$ cat src/rtl/keypad_pkg.sv
// Shared types, defaults and small helpers for the 4x4 keypad scanner.
package keypad_pkg;

  typedef enum logic [1:0] {
    SCAN     = 2'd0,
    DEBOUNCE = 2'd1,
    PRESSED  = 2'd2,
    RELEASE  = 2'd3
  } kp_state_t;

  localparam int          DEF_SCAN_DIV = 50000;
  localparam int          DEF_DEB_CYC  = 1000000;
  localparam logic [15:0] NO_KEY       = 16'h0000;

  // True when exactly one of the active-low row lines is pulled low.
  function automatic logic single_low(input logic [3:0] v);
    logic [3:0] a;
    a = ~v;
    return (a != 4'd0) && ((a & (a - 4'd1)) == 4'd0);
  endfunction

  function automatic logic [1:0] low_index(input logic [3:0] v);
    logic [1:0] idx;
    case (v)
      4'b1110: idx = 2'd0;
      4'b1101: idx = 2'd1;
      4'b1011: idx = 2'd2;
      4'b0111: idx = 2'd3;
      default: idx = 2'd0;
    endcase
    return idx;
  endfunction

  function automatic logic [15:0] key_code(input logic [1:0] r, input logic [1:0] c);
    return 16'd1 << {r, c};
  endfunction

  function automatic logic [3:0] col_drive(input logic [1:0] c);
    return ~(4'b0001 << c);
  endfunction

endpackage

$ cat src/rtl/keypad_scan_if.sv
// Keypad pins plus decoded key outputs; master is the keypad/host side.
interface keypad_scan_if;
  logic [3:0]  row;
  logic [3:0]  col;
  logic [15:0] onehot;
  logic        key_pulse;

  modport master (output row, input col, input onehot, input key_pulse);
  modport slave  (input row, output col, output onehot, output key_pulse);
endinterface

$ cat src/rtl/keypad_scan_sync2.sv
// Two-flop synchronizer for the asynchronous keypad row lines; idles all-ones.
module sync2 #(
  parameter int W = 4
) (
  input  logic         clk,
  input  logic         rst,
  input  logic [W-1:0] d,
  output logic [W-1:0] q
);
  logic [W-1:0] meta_r;
  logic [W-1:0] q_r;

  // Two-stage capture chain.
  always_ff @(posedge clk) begin
    if (rst) begin
      meta_r <= {W{1'b1}};
      q_r    <= {W{1'b1}};
    end else begin
      meta_r <= d;
      q_r    <= meta_r;
    end
  end

  assign q = q_r;
endmodule

$ cat src/rtl/keypad_scan.sv
// 4x4 keypad column scanner with press/release debouncing and one-hot key output.
module keypad_scan
  import keypad_pkg::*;
#(
  parameter int SCAN_DIV = DEF_SCAN_DIV,
  parameter int DEB_CYC  = DEF_DEB_CYC
) (
  input logic          clk,
  input logic          RSTn,
  keypad_scan_if.slave kp
);
  localparam int SW = (SCAN_DIV > 1) ? $clog2(SCAN_DIV) : 1;
  localparam int DW = (DEB_CYC > 1) ? $clog2(DEB_CYC) : 1;
  localparam logic [SW-1:0] SCAN_LAST = SW'(SCAN_DIV - 1);
  localparam logic [DW-1:0] DEB_LAST  = DW'(DEB_CYC - 1);

  logic [3:0]    rs_s;
  kp_state_t     state_r, state_nxt;
  logic [1:0]    col_idx_r, col_idx_nxt;
  logic [3:0]    col_r, col_nxt;
  logic [SW-1:0] div_r, div_nxt;
  logic [DW-1:0] deb_r, deb_nxt;
  logic [3:0]    pat_r, pat_nxt;
  logic [1:0]    row_idx_r, row_idx_nxt;
  logic [15:0]   onehot_r, onehot_nxt;
  logic          pulse_r, pulse_nxt;

  sync2 #(.W(4)) u_sync (
    .clk (clk),
    .rst (RSTn),
    .d   (kp.row),
    .q   (rs_s)
  );

  // State and datapath registers.
  always_ff @(posedge clk) begin
    if (RSTn) begin
      state_r   <= SCAN;
      col_idx_r <= 2'd0;
      col_r     <= 4'b1110;
      div_r     <= '0;
      deb_r     <= '0;
      pat_r     <= 4'b1111;
      row_idx_r <= 2'd0;
      onehot_r  <= NO_KEY;
      pulse_r   <= 1'b0;
    end else begin
      state_r   <= state_nxt;
      col_idx_r <= col_idx_nxt;
      col_r     <= col_nxt;
      div_r     <= div_nxt;
      deb_r     <= deb_nxt;
      pat_r     <= pat_nxt;
      row_idx_r <= row_idx_nxt;
      onehot_r  <= onehot_nxt;
      pulse_r   <= pulse_nxt;
    end
  end

  // Next-state and output decode; col stays frozen outside SCAN.
  always_comb begin
    state_nxt   = state_r;
    col_idx_nxt = col_idx_r;
    div_nxt     = div_r;
    deb_nxt     = deb_r;
    pat_nxt     = pat_r;
    row_idx_nxt = row_idx_r;
    onehot_nxt  = onehot_r;
    pulse_nxt   = 1'b0;

    case (state_r)
      SCAN: begin
        if (div_r == SCAN_LAST) begin
          div_nxt = '0;
          if (single_low(rs_s)) begin
            state_nxt   = DEBOUNCE;
            pat_nxt     = rs_s;
            row_idx_nxt = low_index(rs_s);
            deb_nxt     = '0;
          end else begin
            col_idx_nxt = col_idx_r + 2'd1;
          end
        end else begin
          div_nxt = div_r + SW'(1);
        end
      end
      DEBOUNCE: begin
        if (rs_s != pat_r) begin
          state_nxt   = SCAN;
          col_idx_nxt = col_idx_r + 2'd1;
          div_nxt     = '0;
        end else if (deb_r == DEB_LAST) begin
          state_nxt  = PRESSED;
          onehot_nxt = key_code(row_idx_r, col_idx_r);
          pulse_nxt  = 1'b1;
        end else begin
          deb_nxt = deb_r + DW'(1);
        end
      end
      PRESSED: begin
        if (rs_s != pat_r) begin
          state_nxt = RELEASE;
          deb_nxt   = '0;
        end else begin
          state_nxt = PRESSED;
        end
      end
      RELEASE: begin
        // Any low line, even a different key, falls back to the held state.
        if (rs_s != 4'b1111) begin
          state_nxt = PRESSED;
        end else if (deb_r == DEB_LAST) begin
          state_nxt   = SCAN;
          onehot_nxt  = NO_KEY;
          col_idx_nxt = col_idx_r + 2'd1;
          div_nxt     = '0;
          deb_nxt     = '0;
        end else begin
          deb_nxt = deb_r + DW'(1);
        end
      end
      default: begin
        state_nxt   = SCAN;
        col_idx_nxt = 2'd0;
        div_nxt     = '0;
        deb_nxt     = '0;
        onehot_nxt  = NO_KEY;
      end
    endcase

    col_nxt = col_drive(col_idx_nxt);
  end

  assign kp.col       = col_r;
  assign kp.onehot    = onehot_r;
  assign kp.key_pulse = pulse_r;
endmodule

$ cat src/flat_wrapper.sv
// flat-port wrapper written by rule: the top's interface ports become plain ports
module keypad_scan_flat import keypad_pkg::*;
#(
  parameter int SCAN_DIV = DEF_SCAN_DIV,
  parameter int DEB_CYC  = DEF_DEB_CYC
)
  (clk, RSTn, kp_row, kp_col, kp_onehot, kp_key_pulse);
  keypad_scan_if kp_i ();
  input logic clk;
  input logic RSTn;
  input wire logic [$bits(kp_i.row)-1:0] kp_row;
  output wire logic [$bits(kp_i.col)-1:0] kp_col;
  output wire logic [$bits(kp_i.onehot)-1:0] kp_onehot;
  output wire logic [$bits(kp_i.key_pulse)-1:0] kp_key_pulse;
  assign kp_i.row = kp_row;
  assign kp_col = kp_i.col;
  assign kp_onehot = kp_i.onehot;
  assign kp_key_pulse = kp_i.key_pulse;
  keypad_scan #(.SCAN_DIV(SCAN_DIV), .DEB_CYC(DEB_CYC)) u_core (.clk(clk), .RSTn(RSTn), .kp(kp_i));
endmodule
$ cat config.mk
export PLATFORM = ihp-sg13g2
export DESIGN_NAME = keypad_scan_flat
export DESIGN_NICKNAME = d
export VERILOG_FILES = /design/src/rtl/keypad_pkg.sv /design/src/rtl/keypad_scan_if.sv /design/src/rtl/keypad_scan_sync2.sv /design/src/rtl/keypad_scan.sv /design/src/flat_wrapper.sv
export SDC_FILE = /design/constraint.sdc
export NUM_CORES = 1
export LEC_CHECK = 0
export BUFFER_PORTS_ARGS = -buffer_cell sg13g2_buf_1
export CAP_MARGIN = 20
export CORE_MARGIN = 20
export CORE_UTILIZATION = 45
export CTS_CLUSTER_DIAMETER = 30
export CTS_CLUSTER_SIZE = 4
export DETAILED_ROUTE_END_ITERATION = 12
export GPL_ROUTABILITY_DRIVEN = 0
export PLACE_DENSITY_LB_ADDON = 0.1
export RECOVER_POWER = 100
export SLEW_MARGIN = 20
export SYNTH_ARGS = -nofsm -noshare
export SYNTH_HDL_FRONTEND = slang
export SYNTH_HIERARCHICAL = 1
export SYNTH_SLANG_ARGS = --single-unit
$ cat constraint.sdc
create_clock -name clk -period 2 [get_ports clk]
set_input_delay 0.2 -clock clk [delete_from_list [all_inputs] [get_ports clk]]
set_output_delay 0.2 -clock clk [all_outputs]
set_load 0.01 [all_outputs]
## After elaboration in Yosys (flattened, before gate mapping)

Index checks and enable logic that the tools add are counted.

| word-level totals | value |
|---|---|
| logic and storage cells | 86 |
| bits in latches | 0 |
| memories kept | 0 |
| flip-flop bits (word level) | 75 |
| bits of input ports | 6 |
| output and inout port bits | 21 |
| RAM bits | 0 |
| ROM bits | 0 |

| cells by class | value |
|---|---|
| add/sub/neg operators | 4 |
| multiply operators | 0 |
| muxes and demuxes | 32 |
| bitwise logic cells | 4 |
| divide/modulo/power cells | 0 |
| shift operators | 2 |
| equality and inequality tests | 21 |
| reductions and logical operators | 12 |
| $lt $le $gt $ge | 0 |

Operator list:

| operator | count |
|---|---|
| 2-to-1 mux 20 bit | 7 |
| 2-to-1 mux 16 bit | 6 |
| one-hot mux 20 bit (4 select lines) | 1 |
| one-hot mux 16 bit (3 select lines) | 1 |
| one-hot mux 16 bit (2 select lines) | 1 |
| 2-to-1 mux 2 bit | 11 |
| adder 20 x 1 -> 20 bit (second input constant) | 1 |
| == test 20 bit (second input constant) | 1 |
| adder 16 x 1 -> 16 bit (second input constant) | 1 |
| == test 16 bit (second input constant) | 1 |
| << shifter 1 x 4 -> 16 bit (first input constant) | 1 |
| != test 2 x 1 -> 1 bit (second input constant) | 6 |
| one-hot mux 2 bit (3 select lines) | 2 |
| == test 4 bit (second input constant) | 2 |
| inverter 4 bit | 2 |
| one-hot mux 2 bit (4 select lines) | 1 |
| AND reduction 4 bit | 2 |
| != test 2 bit (second input constant) | 3 |
| != test 3 x 1 -> 1 bit (second input constant) | 2 |
| AND reduction 6 bit | 1 |
| AND reduction 5 bit | 1 |
| bitwise AND 4 bit | 1 |
| == test 2 bit (second input constant) | 2 |
| == test 4 x 3 -> 1 bit (second input constant) | 1 |
| other kinds (16) | 17 |

## Depth between registers and ports, before layout

| depth | value |
|---|---|
| depth after elaboration | 10 |
| gate-level depth with buffers | 10 |
| mapped depth without buffers | 6 |

## By module

The synthesis kept the hierarchy.

By module, submodules not included:

| module | cells each | sequential area each (um^2) | times used | area each (um^2) |
|---|---|---|---|---|
| keypad_scan | 467 | 3,282.2 | 1 | 7,638.6 |
| sync2 | 17 | 391.9 | 1 | 471.7 |

## Worst setup path after synthesis

No wires, ideal clock.

| timing path | value |
|---|---|
| path type | register to register |
| from | reg u_core.u_sync.q_r[1] (netlist: u_core/u_sync/q[1]) |
| to | reg u_core.deb_r[12] |
| stages on the path, launching flop included | 10 |
| clock period less this slack | 1.428 ns |
| setup time | 0.122 ns |
| data required time | 1.878 ns |
| setup slack | 0.572 ns |
| arrival time | 1.307 ns |
| buffers on the path | 3 |
| path through | dfrbpq_1 buf_4 xnor2_1 nand4_1 buf_2 mux2_1 a21oi_2 buf_2 nor4_1 mux2_1 |

| on the way | value |
|---|---|
| word-level cells in the longest chain between the ends | 7 |
| elaborated cells between the ends (all ways) | 13 |
| those cells by class | add/sub: 1; eq/ne: 6; bitwise: 2; reduce/logical: 4 |

RTL lines:

| element | RTL line | source |
|---|---|---|
| start: declaration | keypad_scan_sync2.sv:11 | `logic [W-1:0] q_r;` |
| start signal: assignment | keypad_scan_sync2.sv:17 | `q_r <= {W{1'b1}};` |
| start signal: assignment | keypad_scan_sync2.sv:20 | `q_r <= meta_r;` |
| inverter 4 bit | keypad_pkg.sv:18 | `a = ~v;` |
| subtractor 4 x 1 -> 4 bit | keypad_pkg.sv:19 | `return (a != 4'd0) && ((a & (a - 4'd1)) == 4'd0);` |
| bitwise AND 4 bit | keypad_pkg.sv:19 |  |
| zero test 4 bit | keypad_pkg.sv:19 |  |
| logical AND 1 bit | keypad_pkg.sv:19 |  |
| != test 2 x 1 -> 1 bit (no line) | -- |  |
| AND reduction 6 bit (no line) (*) | -- |  |
| end signal: assignment | keypad_scan.sv:52 | `deb_r <= deb_nxt;` |
| end: declaration | keypad_scan.sv:22 | `logic [DW-1:0] deb_r, deb_nxt;` |

Every way passes the cells marked *; elsewhere a longest branch is shown, timed or not.
A chain may end at the register's enable or synchronous reset.

## Worst setup path after layout

| timing path | value |
|---|---|
| from | reg u_core.div_r[2] |
| to | reg u_core.deb_r[15] |

| on the way | value |
|---|---|
| word-level cells in the longest chain between the ends | 3 |

RTL lines:

| element | RTL line | source |
|---|---|---|
| start: declaration | keypad_scan.sv:21 | `logic [SW-1:0] div_r, div_nxt;` |
| start signal: assignment | keypad_scan.sv:51 | `div_r <= div_nxt;` |
| == test 16 bit | keypad_scan.sv:73 | `if (div_r == SCAN_LAST) begin` |
| != test 2 x 1 -> 1 bit (no line) | -- |  |
| AND reduction 6 bit (no line) | -- |  |

No other way between the ends.

==> metrics.cfg <==
[run_status]
outcome = finished with violations
violations = max-fanout violations

[global_route]
grt_pass1_wl_um = 21500
use_metal2_pct = 16.0
track_usage_pct = 6.04
antenna_found_initial = 0
grt_pass1_vias = 3552
busiest_layer = Metal2
use_metal3_pct = 8.97
grt_max_degree = 17
gr-usage-metal4_pct = 0
grt_overflow = 0

[sta]
finalWorstPathRequiredPeriod_ns = 1.79
tightest_slew_ns = 0.309
clock_skew_ns = 0.00716
period_share_pct = 89.6
rsz0062_at_grt = no
max_slew_margin_pct = 87.7
holdWs_ns = 0.0291
setup-tns-final_ns = 0
drv_fanout = 1
setup_viol = 0
slew_viol_final = 0
fmax_ghz = 0.558
finalHoldViolations = 0

[layout]
drive_gt1_share_pct = 5.97
fill_cells = 1038
nets = 606
final_area_mm2 = 0.00891
syn_to_final_growth_pct = 9.80
diodes = 0
instances_no_fill = 603

[route]
metal2_length_um = 7410
dr_wl_metal4_um = 332
metal3_length_um = 5410
wirelength_um = 13200
drc_errors = 0
post_drt_via_cell_ratio = 5.79
drtIter0Drc = 169
drt-pass1-iter-count = 4
drt.antenna.violating_nets = 0
vias = 3493
avgRoutedWirePerCell_um = 21.8

[clock_network]
tritoncts = built
clock-root-buffer = buf_4
clk_latency_ns = 0.34
cts_sinks = 75
htree_levels = 4
cts_buffer_depth = 2
numCtsBuffers = 17
clk_pin_slew_worst_paths_ns = 0.03
cts_resized = 0

[min_path]
hold_path_class = primary input to flip-flop
min-delay-start = kp_row[3]
holdPathEnd = u_core/u_sync/meta_r[3]
min_delay_path_depth = 2

[synthesis]
synth_area_mm2 = 0.00811
yosysWarnings = 5
synth-seq-cells = 75
synthCells = 484
synth_ff_type = dfrbpq_1
seq_area_frac_synth_pct = 45.3
syn_area_per_cell_um2 = 16.8
synth.distinct_cells = 38

[worst_setup_path]
reg2regPathDepth = 7
arrival_ns = 2.01
crit_required_ns = 2.22
r2r_slack_ns = 0.21
cp-end-kind = flip-flop
cp-start-kind = flip-flop
worstPathMaxFanout = 7
critical_path_class = flip-flop to flip-flop
regToRegStartpoint = u_core/div_r[2]
worstReg2RegEnd = u_core/deb_r[15]

[placement]
dp_hpwl_um = 9840
port_buffers = 26
placed_area_mm2 = 0.00856
dp_cells = 580

[floorplan]
pin_count = 27
tap_cells = 0
rows = 34
die_h_um = 174
initial_core_util_pct = 47.1
die-area_mm2 = 0.0304
die_x_um = 174
core-area_mm2 = 0.0172

[power]
powerDensity_mw_per_mm2 = 351
p_comb_share_pct = 2.8
vdd.ir_drop.worst_mv = 9.19
p_int_mw = 2.65
p_total_mw = 3.13
power_frac_clock_pct = 32.7
power.leakage_nw = 546
switching_share_pct = 15.3
power_switching_uw = 478
sequentialPowerShare_pct = 64.5

[job]
cap_viol_max_count = 0

## registers in the layout, summed over array words and instances, names as in the netlist, 2 cells and up
register              flops
u_core/kp.onehot         16
u_core/u_sync/q           4
u_core/u_sync/meta_r      4
u_core/div_r             16
u_core/pat_r              4
u_core/col_idx_r          2
u_core/row_idx_r          2
u_core/deb_r             20
u_core/state_r            2
u_core/kp.col             4
## routing by layer
metal	part of all wire, %	up-vias
Metal4	2.5	0
Metal1	-	1894
Metal3	41	63
Metal2	56	1536
Metal5	0	-
## critical path, stage by stage, from the launching register on
cell and delay [ns]:
dfrbpq_1 0.22, nand4_1 0.24, nor4_1 0.25, nor2b_2 0.21, a21oi_2 0.16, buf_1 0.20
nor4_1 0.21, mux2_1 0.20
## logic make-up (layout without fill, tap and decap cells)
family,Yosys count,count (layout),share of synthesized area (%)
other cells,2,75,0.179
flops,75,75,45.3
simple gates,259,259,32.6
compound gates,56,56,6.96
xor+xnor,12,12,2.15
buf+inv,57,103,7.72
mux,23,23,5.15
## cells in the final DEF (no fill, tap or decap), drive strengths merged, types with 4 or more instances in the layout
cell type / Yosys / final
or4: 7 / 7
and4: 4 / 4
or3: 14 / 14
buf: 34 / 75
nand4: 19 / 19
nand2: 48 / 48
a21o: 6 / 6
o21ai: 17 / 17
nand2b: 12 / 12
nor2: 24 / 24
nor4: 18 / 18
nor2b: 13 / 13
or2: 13 / 13
and2: 29 / 29
nor3: 29 / 29
xor2: 7 / 7
mux2: 23 / 23
xnor2: 5 / 5
a21oi: 31 / 31
nand3: 19 / 19
tiehi: 2 / 75
dfrbpq: 75 / 75
inv: 22 / 27
nand3b: 7 / 7
## repair_timing
| action | CTS | global route |
|---|---|---|
| hold endpoints to repair | 0 | 1 |
| setup buffers | 0 | 0 |
| hold buffers | 0 | 1 |
## cell usage after synthesis (13+ instances only)
| cell | count | area share, % |
|---|---|---|
| nor4_2 | 13 | 3.5 |
| nand3_1 | 19 | 2.1 |
| nor3_1 | 22 | 2.5 |
| o21ai_1 | 17 | 1.9 |
| or3_1 | 14 | 2.2 |
| inv_1 | 21 | 1.4 |
| nand2_1 | 45 | 4.0 |
| or2_1 | 13 | 1.5 |
| dfrbpq_1 | 75 | 45 |
| nand4_1 | 19 | 2.6 |
| a21oi_1 | 27 | 3.0 |
| mux2_1 | 23 | 5.1 |
| nor2_1 | 24 | 2.1 |
| and2_1 | 29 | 3.2 |
## per-stage QoR
step / util, % / worst slack [ns]
2_1_floorplan: - / 0.572
3_3_place_gp: 49.7 / 0.275
3_5_place_dp: 49.7 / 0.206
4_1_cts: 52.2 / 0.201
5_1_grt: 51.7 / 0.0534
6_report: 51.7 / 0.207
## final cells by class
type | instances | area [um^2] | share of cell area, %
clock inverters | 5 | 27.2 | 0.306
inverters | 22 | 122 | 1.37
repair buffers | 59 | 437 | 4.91
tie cells | 75 | 544 | 6.11
multi-input cells | 350 | 3710 | 41.6
clock buffers | 17 | 392 | 4.40
flip-flops and latches | 75 | 3670 | 41.3
## power groups by stage
stage / Combinational, mW / Sequential, mW / Clock [mW]
finish: 0.0888 / 2.02 / 1.02
global route: 0.102 / 2.02 / 1.11
CTS: 0.0869 / 2.02 / 1.06
floorplan: 0.0796 / 2.03 / 0
global placement: 0.0854 / 2.04 / 0
detailed placement: 0.0865 / 2.04 / 0
## worst max path at each step
stage,slack (ns),from,cells past startpoint,to
finish,0.21,u_core/div_r[2],7,u_core/deb_r[15]
CTS,0.20,u_core/div_r[2],7,u_core/deb_r[18]
detailed placement,0.21,u_core/div_r[2],7,u_core/deb_r[18]
global placement,0.28,u_core/div_r[2],7,u_core/row_idx_r[0]
global route,0.05,u_core/div_r[2],7,u_core/deb_r[19]
floorplan,0.57,u_core/u_sync/q[1],9,u_core/deb_r[12]
Power figures use the tool's default switching activity.
